### src/rtl/pipe_ctrl.sv
// pipe_ctrl: 5-stage pipeline sequencing (stall/flush/mem-wait) controller.
// Ports: clk/reset, hazard reqs, imem/dmem ready -> stage write/flush, perf ctrs.
module pipe_ctrl #(
  parameter int BOOT_CYCLES = 2,
  parameter int MEM_TIMEOUT = 255,
  parameter int CNT_W       = 32
) (
  input  logic             clk,
  input  logic             reset,
  input  logic             stall,
  input  logic             do_flush,
  input  logic             imem_ready,
  input  logic             MEM_mem_access,
  input  logic             dmem_ready,
  output logic             pc_write,
  output logic             IF_ID_write,
  output logic             ID_EX_write,
  output logic             EX_MEM_write,
  output logic             MEM_WB_write,
  output logic             IF_ID_flush,
  output logic             ID_EX_flush,
  output logic             EX_MEM_flush,
  output logic             MEM_WB_flush,
  output logic             mem_timeout,
  output logic [CNT_W-1:0] stall_cycles,
  output logic [CNT_W-1:0] flush_count
);

  typedef enum logic [1:0] {
    HOLD     = 2'd0,
    RUN      = 2'd1,
    MEM_WAIT = 2'd2
  } state_t;

  localparam int BW = (BOOT_CYCLES > 1) ? $clog2(BOOT_CYCLES) : 1;
  localparam int WW = $clog2(MEM_TIMEOUT + 1);
  localparam logic [BW-1:0] BOOT_LD = BW'(BOOT_CYCLES - 1);
  localparam logic [WW-1:0] WAIT_MAX = WW'(MEM_TIMEOUT);

  state_t        state, state_nxt;
  logic [BW-1:0] boot_cnt, boot_nxt;
  logic [WW-1:0] wait_cnt, wait_nxt;
  logic          kill_fetch, kill_nxt;
  logic          flush_acc;
  logic          dmem_wait;

  assign dmem_wait = MEM_mem_access & ~dmem_ready;

  always_comb begin
    pc_write     = 1'b0;
    IF_ID_write  = 1'b0;
    ID_EX_write  = 1'b0;
    EX_MEM_write = 1'b0;
    MEM_WB_write = 1'b0;
    IF_ID_flush  = 1'b0;
    ID_EX_flush  = 1'b0;
    EX_MEM_flush = 1'b0;
    MEM_WB_flush = 1'b0;
    state_nxt    = state;
    boot_nxt     = boot_cnt;
    kill_nxt     = kill_fetch;
    flush_acc    = 1'b0;
    if (state == HOLD) begin
      IF_ID_flush  = 1'b1;
      ID_EX_flush  = 1'b1;
      EX_MEM_flush = 1'b1;
      MEM_WB_flush = 1'b1;
      if (boot_cnt == '0) state_nxt = RUN;
      else boot_nxt = boot_cnt - 1'b1;
    end else begin
      state_nxt = RUN;
      if (dmem_wait) begin
        // Requests from hazard unit stay frozen; revisit them on ready.
        MEM_WB_flush = 1'b1;
        state_nxt    = MEM_WAIT;
      end else if (do_flush) begin
        pc_write     = 1'b1;
        IF_ID_flush  = 1'b1;
        ID_EX_flush  = 1'b1;
        EX_MEM_write = 1'b1;
        MEM_WB_write = 1'b1;
        flush_acc    = 1'b1;
        // Fetch in flight on the old path must be dropped when it lands.
        kill_nxt     = ~imem_ready;
      end else if (stall) begin
        ID_EX_flush  = 1'b1;
        EX_MEM_write = 1'b1;
        MEM_WB_write = 1'b1;
      end else if (kill_fetch || !imem_ready) begin
        IF_ID_flush  = 1'b1;
        ID_EX_write  = 1'b1;
        EX_MEM_write = 1'b1;
        MEM_WB_write = 1'b1;
        if (kill_fetch && imem_ready) kill_nxt = 1'b0;
      end else begin
        pc_write     = 1'b1;
        IF_ID_write  = 1'b1;
        ID_EX_write  = 1'b1;
        EX_MEM_write = 1'b1;
        MEM_WB_write = 1'b1;
      end
    end
  end

  always_comb begin
    wait_nxt = '0;
    if (state == MEM_WAIT)
      wait_nxt = (wait_cnt == '1) ? wait_cnt : wait_cnt + 1'b1;
  end

  always_ff @(posedge clk or posedge reset) begin
    if (reset) begin
      state      <= HOLD;
      boot_cnt   <= BOOT_LD;
      kill_fetch <= 1'b0;
      wait_cnt   <= '0;
    end else begin
      state      <= state_nxt;
      boot_cnt   <= boot_nxt;
      kill_fetch <= kill_nxt;
      wait_cnt   <= wait_nxt;
    end
  end

  always_ff @(posedge clk or posedge reset) begin
    if (reset) begin
      mem_timeout  <= 1'b0;
      stall_cycles <= '0;
      flush_count  <= '0;
    end else begin
      if (state == MEM_WAIT && wait_nxt >= WAIT_MAX)
        mem_timeout <= 1'b1;
      if (state != HOLD && !pc_write && stall_cycles != '1)
        stall_cycles <= stall_cycles + 1'b1;
      if (flush_acc && flush_count != '1)
        flush_count <= flush_count + 1'b1;
    end
  end

endmodule

### config.mk
export PLATFORM = ihp-sg13g2
export DESIGN_NAME = pipe_ctrl
export DESIGN_NICKNAME = d
export VERILOG_FILES = /design/src/rtl/pipe_ctrl.sv
export SDC_FILE = /design/constraint.sdc
export NUM_CORES = 1
export LEC_CHECK = 0
export BUFFER_PORTS_ARGS = -buffer_cell sg13g2_buf_1
export CELL_PAD_IN_SITES_DETAIL_PLACEMENT = 0
export CELL_PAD_IN_SITES_GLOBAL_PLACEMENT = 1
export CORE_AREA = 18 18 143 146
export CTS_CLUSTER_DIAMETER = 100
export DETAILED_ROUTE_END_ITERATION = 12
export DIE_AREA = 0 0 161 164
export HOLD_SLACK_MARGIN = 0.06
export PLACE_DENSITY_LB_ADDON = 0.1
export SLEW_MARGIN = 25
export SYNTH_ARGS = -nofsm -noshare
export SYNTH_HDL_FRONTEND = slang
export SYNTH_SLANG_ARGS = --single-unit
export TNS_END_PERCENT = 20
### constraint.sdc
create_clock -name clk -period 2.4 [get_ports clk]
set_input_delay 0.6 -clock clk [delete_from_list [all_inputs] [get_ports clk]]
set_output_delay 0.6 -clock clk [all_outputs]
set_load 0.01 [all_outputs]
-- Word level (Yosys, flattened, before mapping)
Cells that the tools add are included.
- output and inout bits: 74
- word-level logic and storage cells: 75
- flip-flop bits (word level): 77
- bitwise gates (word level): 5
- muxes and demuxes: 39
- reduce and logical (&&, ||, !) cells: 13
- equal/unequal tests: 6
- add/sub/neg operators: 4
- magnitude comparators: 1
- operators by type and width (kind ; count):
    32-bit by 1-bit adder with 32-bit output (second input constant) ; 2
    32-bit != test (second input constant) ; 2
    1-bit two-way mux ; 34
    8-bit two-way mux ; 2
    8-bit by 1-bit adder with 8-bit output (second input constant) ; 1
    8-bit equality test (second input constant) ; 1
    8-bit greater-or-equal comparator (second input constant) ; 1
    2-bit two-way mux ; 3
    2-bit nonzero test ; 3
    1-bit logical AND ; 5
    5-bit AND reduction ; 1
    1-bit inverter ; 4
    2-bit equality test (second input constant) ; 1
    1-bit zero test ; 2
    2-bit zero test ; 1
    2-bit by 1-bit != test with 1-bit output (second input constant) ; 1
    2-bit != test (second input constant) ; 1
    1-bit AND ; 1
    1-bit logical OR ; 1
    1-bit subtractor (second input constant) ; 1

-- Longest topological paths before layout
Gate-level depths: netlist (run 1).
- depth after elaboration: 10
- gate-level depth with buffers: 9

-- Least setup slack after synthesis (run 1)
Ideal clock, no wire load.
- kind: input -> output
- start: input dmem_ready
- end: output IF_ID_write
- stages on the path: 5
- data required time: 1800 ps
- path slack: 598 ps
- path buffers: 0
- data arrival time: 1202 ps
- path through: nand2b_1 nand2_1 inv_1 and2_1 nor2b_1
- longest elaborated chain between the ends: 4
- ends and longest elaborated chain (item ; line ; source):
    start, declared ; 14 ; input logic dmem_ready,
    1-bit inverter ; 47 ; assign dmem_wait = MEM_mem_access & ~dmem_ready;
    1-bit AND ; 47 ;
    1-bit two-way mux ; 72 ; if (dmem_wait) begin
    1-bit two-way mux ; 63 ; if (state == HOLD) begin
    end, declared ; 16 ; output logic IF_ID_write,
Every way passes these cells.

-- Final worst setup path (run 1)
Same ends and word-level chain as after synthesis.

==> out/summary.txt, run 1 <==
Max-Cap Viols - 0
total CTS buffers - 17
Fill cells - 905
initial antenna violation count - 0
synthesized area per cell - 18.6 sq um
Setup violations, final - 0
crit path launch type - primary input
Worst R2R Start - flush_count[6]
number of global-route vias before repair - 2993
GRT Total Usage - 0.0668
n_taps - 0
flops & latches, synth - 77
WL/cell - 26.3 um
PD cells - 392 mW/mm^2
Post-CTS Hold Buffers - 0
Initial Util - 0.439
Num Clock Sinks - 77
Area Overhead vs Synth - 15.0%
Post-CTS Resized - 0
VDD IR-drop max - 0.00895 V
die footprint - 0.0264 sq mm
failing checks - fanout limit
Hold EP - mem_timeout
max-fanout violation count - 1
share of layout cells above drive strength 1 - 0.0572
Root Buffer - buf_4
DR iter-0 viols - 160
top post-synthesis cells by area - dfrbpq_1 55%, xnor2_1 9.6%, nand3_1 4.3%
required time of the worst setup path - 1.80 ns
RR Endpoint - flush_count[9]
maximum operating frequency - 0.524 GHz
Port Buffers - 80
most common cell after layout, fill and taps aside - buf_1
Clock Latency Late Sink - 0.33 ns
slowest cell on the critical path - inv_1
Rows - 33
leak pwr - 509 nW
TritonCTS clock tree - done
pin count of the biggest net entering global routing - 17
Layout Cells excl Fill - 472
Least-Margin Pin Slew - 0.542 ns
core area - 0.0155 sq mm
min cycle time layout - 1.91 ns
Yosys top cell by area - dfrbpq_1
postcts setup bufs - 0
setup tns final - 0 ns
Synth Net Count - 373
R2R depth - 6
Max-slew headroom - 0.784
die width - 161 um
gpl congestion - 0.495
status - complete, but fails checks
vias per cell - 5.97
Arr. time, crit path - 1.31 ns
CP dominant cell by count - buf_1
RSZ-0062 raised after global routing - false
register area share after synthesis - 0.554
library cells used by synthesis - 31
Syn. warnings - 1
Vias - 2820
Hold/Removal Path Class - reg -> reg
clock buffer depth - 2
global-route wire length before repair - 19800 um
Remaining Overflow, GRT - 0
Die Height - 164 um
Reg clk slew, reported paths - 0.03 ns
Hold Vio Cnt, Final - 0
crit share post-route - 0.794
post-synth top area share - 0.554
WHS Path Cells - 2
CP max stage delay - 0.14 ns
CP Capture Type - output port
setup slack, reg-to-reg - 0.67 ns
H-tree depth - 4
diodes inserted - 0
critical path class - in -> out
Final ANT Viol Nets - 0
crit path cell chain - buf_1 > nand2b_1 > nand2_1 > inv_1 > and2_1 > nor2b_1 > buf_1
Post-route DRC - 0
clk_skew - 0.00277 ns
HPWL Detailed - 9710 um
# IOs - 81
most frequent cells in the layout - 93 x buf_1, 77 x dfrbpq_1, 45 x xnor2_1
max-slew violations - 0
Syn Inst Count - 366
final WL - 12400 um
CP Max Fanout - 8
Cells after DPL - 452
first-pass detailed-route iteration total - 4
min-delay src - mem_timeout
Post-Syn Area - 0.00681 sq mm
# nets final - 478
[registers in the layout, summed over array words and instances (netlist names)]
name	flops
wait_cnt	8
boot_cnt	1
flush_count	32
state	2
kill_fetch	1
mem_timeout	1
stall_cycles	32
[cells in the mapped netlist, drive strengths merged]
| master | instances |
|---|---|
| nor3 | 14 |
| nand4 | 23 |
| and3 | 10 |
| nand2b | 6 |
| nand2 | 26 |
| xor2 | 7 |
| buf | 13 |
| nor2b | 2 |
| mux2 | 6 |
| or2 | 4 |
| or4 | 1 |
| and4 | 13 |
| xnor2 | 45 |
| nor2 | 14 |
| a21o | 1 |
| or3 | 1 |
| nor4 | 4 |
| and2 | 19 |
| a22oi | 3 |
| o21ai | 9 |
| a21oi | 13 |
| nand3 | 32 |
| a221oi | 2 |
| nand3b | 1 |
| inv | 20 |
| dfrbpq | 77 |
[kinds of logic after synthesis]
logic type / Yosys count / share of synthesized area
XOR/XNOR: 52 / 0.111
flip-flops: 77 / 0.554
buffers and inverters: 33 / 0.0338
AND/OR/NAND/NOR: 170 / 0.244
multiplexers: 6 / 0.0160
AO/OA/AOI/OAI: 28 / 0.0410
[report_power, final]
| part | switching [mW] | internal (mW) | total (mW) |
|---|---|---|---|
| Clock | 0.335 | 0.506 | 0.841 |
| Combinational | 0.142 | 0.115 | 0.257 |
| Sequential | 0.0855 | 1.89 | 1.97 |
[metrics by stage]
stage,area [sq um],hold slack (ns),worst slack (ns),util,power (mW)
2_1_floorplan,6810,0.261,0.254,-,2.14
3_3_place_gp,7420,0.271,0.421,0.479,2.26
3_5_place_dp,7420,0.272,0.373,0.479,2.26
4_1_cts,7830,0.282,0.479,0.505,3.10
5_1_grt,7830,0.299,0.410,0.505,3.20
6_report,7830,0.277,0.493,0.505,3.07
[worst max-delay path by stage]
| stage | from | endpoint | slack (ns) | depth (start not counted) |
|---|---|---|---|---|
| after floorplan | reset | boot_cnt | 0.25 | 1 |
| after global placement | dmem_ready | stall_cycles[15] | 0.42 | 8 |
| after detailed placement | dmem_ready | stall_cycles[15] | 0.37 | 8 |
| after CTS | dmem_ready | IF_ID_write | 0.48 | 7 |
| after global routing | state[1] | IF_ID_write | 0.41 | 6 |
| final | dmem_ready | IF_ID_write | 0.49 | 7 |
[worst max-delay path: cells and delay by family]
kind	cells	cell delay, ns
and+or+nand+nor	4	0.40
buffers and inverters	3	0.30
[per-layer routing]
metal | routed length [um] | global-route usage | share of wire
Metal2 | 6850 | 0.171 | 0.55
Metal3 | 5500 | 0.105 | 0.44
Metal4 | 53 | 0 | 0.0043
Metal5 | 0 | 0 | 0
[area by class of cell]
class | count | area, sq um | share of cell area
clock buffers | 17 | 392 | 0.0500
clock inverters | 3 | 16.3 | 0.00209
inverters | 20 | 109 | 0.0139
flip-flops and latches | 77 | 3770 | 0.482
repair buffers | 99 | 735 | 0.0938
multi-input cells | 256 | 2810 | 0.358
Power figures use the tool's default switching activity.
==> run 2: changes to the inputs <==
==> constraint.sdc (replaced) <==
create_clock -name clk -period 1.98 [get_ports clk]
set_input_delay 0.495 -clock clk [delete_from_list [all_inputs] [get_ports clk]]
set_output_delay 0.495 -clock clk [all_outputs]
set_load 0.01 [all_outputs]
==> run 2 against run 1 <==
- the flow still finishes with violations (fanout limit)
- cell area hardly changed
- utilization about the same
- die area is the same
- cell count increased by 0.42%
- critical path type is now reg -> out
- critical endpoint unchanged
- largest power group unchanged
==> out/summary.txt, run 2 (synthesized netlist as in run 1, its figures left out) <==
RSZ-0062 raised after global routing - false (unchanged)
gpl congestion - 0.500 (was 0.495)
Net Sw Frac - 0.185 (was 0.183)
# IOs - 81 (unchanged)
CP Capture Type - output port (unchanged)
first-pass detailed-route iteration total - 4 (unchanged)
Setup violations, final - 0 (unchanged)
global-route wire length before repair - 20300 um (was 19800 um)
Max-slew headroom - 0.845 (was 0.784)
Remaining Overflow, GRT - 0 (unchanged)
max-fanout violation count - 1 (unchanged)
Post-CTS Hold Buffers - 0 (unchanged)
Hold/Removal Path Class - reg -> reg (unchanged)
Num Clock Sinks - 77 (unchanged)
pin count of the biggest net entering global routing - 17 (unchanged)
leak pwr - 511 nW (was 509 nW)
required time of the worst setup path - 1.48 ns (was 1.80 ns)
max-slew violations - 0 (unchanged)
PD cells - 476 mW/mm^2 (was 392 mW/mm^2)
WL/cell - 26.2 um (was 26.3 um)
share of layout cells above drive strength 1 - 0.0506 (was 0.0572)
Clock power frac - 0.272 (was 0.274)
Reg area - 0.00377 sq mm (unchanged)
sequential power share - 0.644 (was 0.643)
crit share post-route - 0.881
status - complete, but fails checks (unchanged)
Post-route DRC - 0 (unchanged)
total CTS buffers - 17 (unchanged)
Fill cells - 902 (was 905)
Root Buffer - buf_4 (unchanged)
area occupied by multi-input gates - 0.00281 sq mm (unchanged)
CP Max Fanout - 8 (unchanged)
Least-Margin Pin Slew - 0.388 ns (was 0.542 ns)
H-tree depth - 4 (unchanged)
Port Buffers - 80 (unchanged)
die footprint - 0.0264 sq mm (unchanged)
clock buffer depth - 2 (unchanged)
n_taps - 0 (unchanged)
pre-CTS WS - 0.165 ns (was 0.373 ns)
HPWL Detailed - 9640 um (was 9710 um)
diodes inserted - 0 (unchanged)
Clock Latency Late Sink - 0.33 ns (about the same)
number of global-route vias before repair - 3087 (was 2993)
Regs by FF count - flush_count (32), stall_cycles (32), wait_cnt (8) (unchanged)
Sw Pwr - 691 uW (was 563 uW)
crit path launch type - flip-flop (was primary input)
Max-Cap Viols - 0 (unchanged)
# nets final - 480 (was 478)
vias per cell - 6.00 (was 5.97)
Hold Vio Cnt, Final - 0 (unchanged)
min-delay src - mem_timeout (unchanged)
Rows - 33 (unchanged)
Arr. time, crit path - 1.25 ns (was 1.31 ns)
total power - 3.73 mW (was 3.07 mW)
die width - 161 um (unchanged)
power share of the combinational group - 0.084 (about the same)
core area - 0.0155 sq mm (unchanged)
DR iter-0 viols - 93 (was 160)
Initial Util - 0.439 (unchanged)
final WL - 12400 um (about the same)
Area Overhead vs Synth - 15.1% (was 15.0%)
failing checks - fanout limit (unchanged)
most common cell after layout, fill and taps aside - buf_1 (unchanged)
initial antenna violation count - 0 (unchanged)
postcts setup bufs - 0 (unchanged)
final setup margin - 0.236 ns (was 0.493 ns)
timing startpoint of the critical path - state[1] (was dmem_ready)
VDD IR-drop max - 0.00816 V (was 0.00895 V)
Final ANT Viol Nets - 0 (unchanged)
Reg clk slew, reported paths - 0.04 ns (was 0.03 ns)
Die Height - 164 um (unchanged)
setup tns final - 0 ns (unchanged)
critical path class - reg -> out (was in -> out)
clk_skew - 0.00264 ns (was 0.00277 ns)
most frequent cells in the layout - 99 x buf_1, 77 x dfrbpq_1, 45 x xnor2_1 (was 93 x buf_1, 77 x dfrbpq_1, 45 x xnor2_1)
TritonCTS clock tree - done (unchanged)
min cycle time layout - 1.74 ns
Int Pwr - 3.04 mW (was 2.51 mW)
GRT Total Usage - 0.0675 (was 0.0668)
Worst R2R Start - stall_cycles[2] (was flush_count[6])
Post-CTS Resized - 0 (unchanged)
maximum operating frequency - 0.573 GHz
Vias - 2845 (was 2820)
-- run 2: cell count changes in the layout (fill, tap and decap cells not counted) --
| cell | delta |
|---|---|
| buf_1 | +6 |
| buf_2 | -3 |
| buf_4 | -1 |
| inv_1 | -1 |
| inv_2 | +1 |
-- run 2: area by class of cell --
class / instances / share of cell area
sequential: 77 / 0.481
inverter: 20 / 0.0141
clock buffer: 17 / 0.0500
clock inverter: 3 / 0.00208
multi-input combinational: 256 / 0.358
timing repair buffer: 101 / 0.0940
-- run 2: final timing paths --
| path | end | slack [ns] | cells after the start |
|---|---|---|---|
| worst max-delay path | IF_ID_write | 0.24 | 6 |
| worst min-delay path | mem_timeout | 0.28 | 2 |
| worst max register to register | stall_cycles[18] | 0.41 | 7 |
| worst min register to register | mem_timeout | 0.28 | 2 |
| max in group asynchronous | flush_count[30] | 0.98 | 4 |
| min in group asynchronous | stall_cycles[9] | 0.43 | 2 |
-- run 2: critical path, cell delays in order (launching register included) --
cell	delay (ns)
dfrbpq_1	0.20
or2_1	0.15
nand2_1	0.08
inv_1	0.14
and2_1	0.13
nor2b_1	0.10
buf_1	0.11
-- run 2: per-stage QoR --
step | std cells | util | area [sq um] | hold slack (ns)
2_1_floorplan | 366 | - | 6810 | 0.261
3_3_place_gp | 454 | 0.479 | 7430 | 0.271
3_5_place_dp | 454 | 0.479 | 7430 | 0.275
4_1_cts | 474 | 0.505 | 7830 | 0.286
5_1_grt | 474 | 0.505 | 7830 | 0.303
6_report | 474 | 0.505 | 7830 | 0.282
-- run 2: layer usage --
metal   part of all wire  global-route usage  vias to the layer above  wire length [um]
Metal2              0.54               0.171                     1278              6650
Metal1                 -                   -                     1549                 -
Metal5                 0                   0                        -                 0
Metal3              0.46               0.107                       18              5710
Metal4            0.0051                   0                        0                63
-- run 2: power by group through the flow --
stage               clock [mW]  sequential (mW)  combinational [mW]
floorplan                    0             2.42               0.162
global placement             0             2.43               0.320
detailed placement           0             2.43               0.323
CTS                       1.05             2.41               0.326
global route              1.10             2.42               0.355
finish                    1.02             2.40               0.313
==> run 3: changes to the inputs <==
--- a/config.mk
+++ b/config.mk
@@ -8,11 +8,11 @@
 export BUFFER_PORTS_ARGS = -buffer_cell sg13g2_buf_1
 export CELL_PAD_IN_SITES_DETAIL_PLACEMENT = 0
 export CELL_PAD_IN_SITES_GLOBAL_PLACEMENT = 1
-export CORE_AREA = 18 18 143 146
+export CORE_AREA = 18 18 139 142
 export CTS_CLUSTER_DIAMETER = 100
 export DETAILED_ROUTE_END_ITERATION = 12
-export DIE_AREA = 0 0 161 164
-export HOLD_SLACK_MARGIN = 0.06
+export DIE_AREA = 0 0 157 160
+export HOLD_SLACK_MARGIN = 0.1
 export PLACE_DENSITY_LB_ADDON = 0.1
 export SLEW_MARGIN = 25
 export SYNTH_ARGS = -nofsm -noshare
==> constraint.sdc (replaced) <==
create_clock -name clk -period 2.2 [get_ports clk]
set_input_delay 0.55 -clock clk [delete_from_list [all_inputs] [get_ports clk]]
set_output_delay 0.55 -clock clk [all_outputs]
set_load 0.01 [all_outputs]
==> run 3 against run 2 <==
- the flow still finishes with violations (fanout limit)
- hold slack barely moved
- critical endpoint unchanged
- highest routed layer unchanged
- worst setup slack improved by 0.16 ns
- critical path depth up 1
- register-to-register slack better by 0.11 ns
==> out/summary.txt, run 3 (synthesized netlist as in run 1, its figures left out) <==
min cycle time layout - 1.81 ns
Rows - 32 (was 33)
first-pass detailed-route iteration total - 4 (unchanged)
Clock power frac - 0.272 (about the same)
pin count of the biggest net entering global routing - 17 (unchanged)
Post-CTS Resized - 0 (unchanged)
Final ANT Viol Nets - 0 (unchanged)
core area - 0.0146 sq mm (was 0.0155 sq mm)
clock buffer depth - 2 (unchanged)
maximum operating frequency - 0.553 GHz
total power - 3.34 mW (was 3.73 mW)
pre-CTS WS - 0.276 ns (was 0.165 ns)
RSZ-0062 raised after global routing - false (unchanged)
gpl congestion - 0.499 (was 0.500)
Arr. time, crit path - 1.26 ns (was 1.25 ns)
CP Capture Type - output port (unchanged)
most frequent cells in the layout - 102 x buf_1, 77 x dfrbpq_1, 45 x xnor2_1 (was 99 x buf_1, 77 x dfrbpq_1, 45 x xnor2_1)
Setup violations, final - 0 (unchanged)
diodes inserted - 0 (unchanged)
GRT Total Usage - 0.0705 (was 0.0675)
Max-Cap Viols - 0 (unchanged)
HPWL Detailed - 9680 um (was 9640 um)
# nets final - 483 (was 480)
Max-slew headroom - 0.791 (was 0.845)
Least-Margin Pin Slew - 0.525 ns (was 0.388 ns)
die footprint - 0.0251 sq mm (was 0.0264 sq mm)
global-route wire length before repair - 20200 um (was 20300 um)
Post-CTS Hold Buffers - 0 (unchanged)
power share of the combinational group - 0.084 (about the same)
crit path launch type - primary input (was flip-flop)
post-layout instance area - 0.00786 sq mm (was 0.00783 sq mm)
Hold Vio Cnt, Final - 0 (unchanged)
Net Sw Frac - 0.181 (was 0.185)
WL/cell - 25.7 um (was 26.2 um)
setup tns final - 0 ns (unchanged)
Area Overhead vs Synth - 15.4% (was 15.1%)
# IOs - 81 (unchanged)
n_taps - 0 (unchanged)
postcts setup bufs - 0 (unchanged)
leak pwr - 452 nW (was 511 nW)
status - complete, but fails checks (unchanged)
Root Buffer - buf_4 (unchanged)
CP max stage delay - 0.13 ns (was 0.20 ns)
most common cell after layout, fill and taps aside - buf_1 (unchanged)
slowest cell on the critical path - inv_1 (was dfrbpq_1)
crit path cell chain - buf_1 > nand2b_1 > nand2_1 > inv_1 > and2_1 > nor2b_1 > buf_1 (was or2_1 > nand2_1 > inv_1 > and2_1 > nor2b_1 > buf_1)
Initial Util - 0.467 (was 0.439)
Cells after DPL - 457 (was 454)
Port Buffers - 80 (unchanged)
WP buf/inv - 3 (was 2)
Placement Cell Area - 0.00745 sq mm (was 0.00743 sq mm)
die width - 157 um (was 161 um)
crit share post-route - 0.821
Vias - 2903 (was 2845)
share of layout cells above drive strength 1 - 0.0482 (was 0.0506)
CP Max Fanout - 8 (unchanged)
TritonCTS clock tree - done (unchanged)
Layout Cells excl Fill - 477 (was 474)
vias per cell - 6.09 (was 6.00)
number of global-route vias before repair - 3118 (was 3087)
Num Clock Sinks - 77 (unchanged)
sequential power share - 0.644 (about the same)
final setup margin - 0.393 ns (was 0.236 ns)
max-slew violations - 0 (unchanged)
Die Height - 160 um (was 164 um)
VDD IR-drop max - 0.00465 V (was 0.00816 V)
H-tree depth - 4 (unchanged)
Sw Pwr - 606 uW (was 691 uW)
critical path class - in -> out (was reg -> out)
final WL - 12300 um (was 12400 um)
total CTS buffers - 17 (unchanged)
Clock Latency Late Sink - 0.33 ns (about the same)
Regs by FF count - flush_count (32), stall_cycles (32), wait_cnt (8) (unchanged)
Reg clk slew, reported paths - 0.03 ns (was 0.04 ns)
CP top delay family - simple AND/OR/NAND/NOR gates (unchanged)
CP dominant cell by count - buf_1
clk_skew - 0.00372 ns (was 0.00264 ns)
Hold/Removal Path Class - reg -> reg (unchanged)
max-fanout violation count - 1 (unchanged)
Remaining Overflow, GRT - 0 (unchanged)
PD cells - 425 mW/mm^2 (was 476 mW/mm^2)
initial antenna violation count - 0 (unchanged)
required time of the worst setup path - 1.65 ns (was 1.48 ns)
DR iter-0 viols - 198 (was 93)
failing checks - fanout limit (unchanged)
Post-route DRC - 0 (unchanged)
Int Pwr - 2.74 mW (was 3.04 mW)
-- run 3: changes by cell type in the layout (fill, tap and decap cells not counted) --
cell / before / now
buf_4: 1 / 2
inv_2: 1 / 0
buf_1: 99 / 102
buf_2: 2 / 1
inv_1: 22 / 23
-- run 3: path summary, 6_finish.rpt --
check	startpoint	to	slack, ns	cells after the start
min in group asynchronous	reset	flush_count[19]	0.48	2
max	dmem_ready	IF_ID_write	0.39	7
min	flush_count[9]	flush_count[9]	0.28	1
max in group asynchronous	reset	flush_count[13]	1.19	4
min reg2reg	flush_count[9]	flush_count[9]	0.28	1
max reg2reg	flush_count[6]	flush_count[10]	0.52	6
-- run 3: layout make-up --
class	count	area, sq um
fill	827	6710
multi-input combinational	256	2810
inverter	20	109
clock buffer	17	392
sequential	77	3770
clock inverter	3	16.3
timing repair buffer	104	764
-- run 3: power groups by stage --
stage / clock network [mW] / logic (mW) / registers [mW]
finish: 0.908 / 0.281 / 2.16
global route: 0.993 / 0.321 / 2.18
CTS: 0.932 / 0.291 / 2.16
detailed placement: 0 / 0.287 / 2.18
global placement: 0 / 0.287 / 2.17
floorplan: 0 / 0.146 / 2.18
-- run 3: metrics by stage --
step / hold slack, ns / util
floorplan: 0.261 / -
global placement: 0.270 / 0.511
detailed placement: 0.276 / 0.511
CTS: 0.286 / 0.539
global route: 0.296 / 0.539
finish: 0.282 / 0.539
-- run 3: metal layers --
metal,vias up,GRT usage,wire (um),share of wire
Metal4,0,0.00106,93,0.0076
Metal3,22,0.111,5450,0.44
Metal1,1564,-,-,-
Metal2,1317,0.176,6720,0.55
Metal5,-,0,0,0
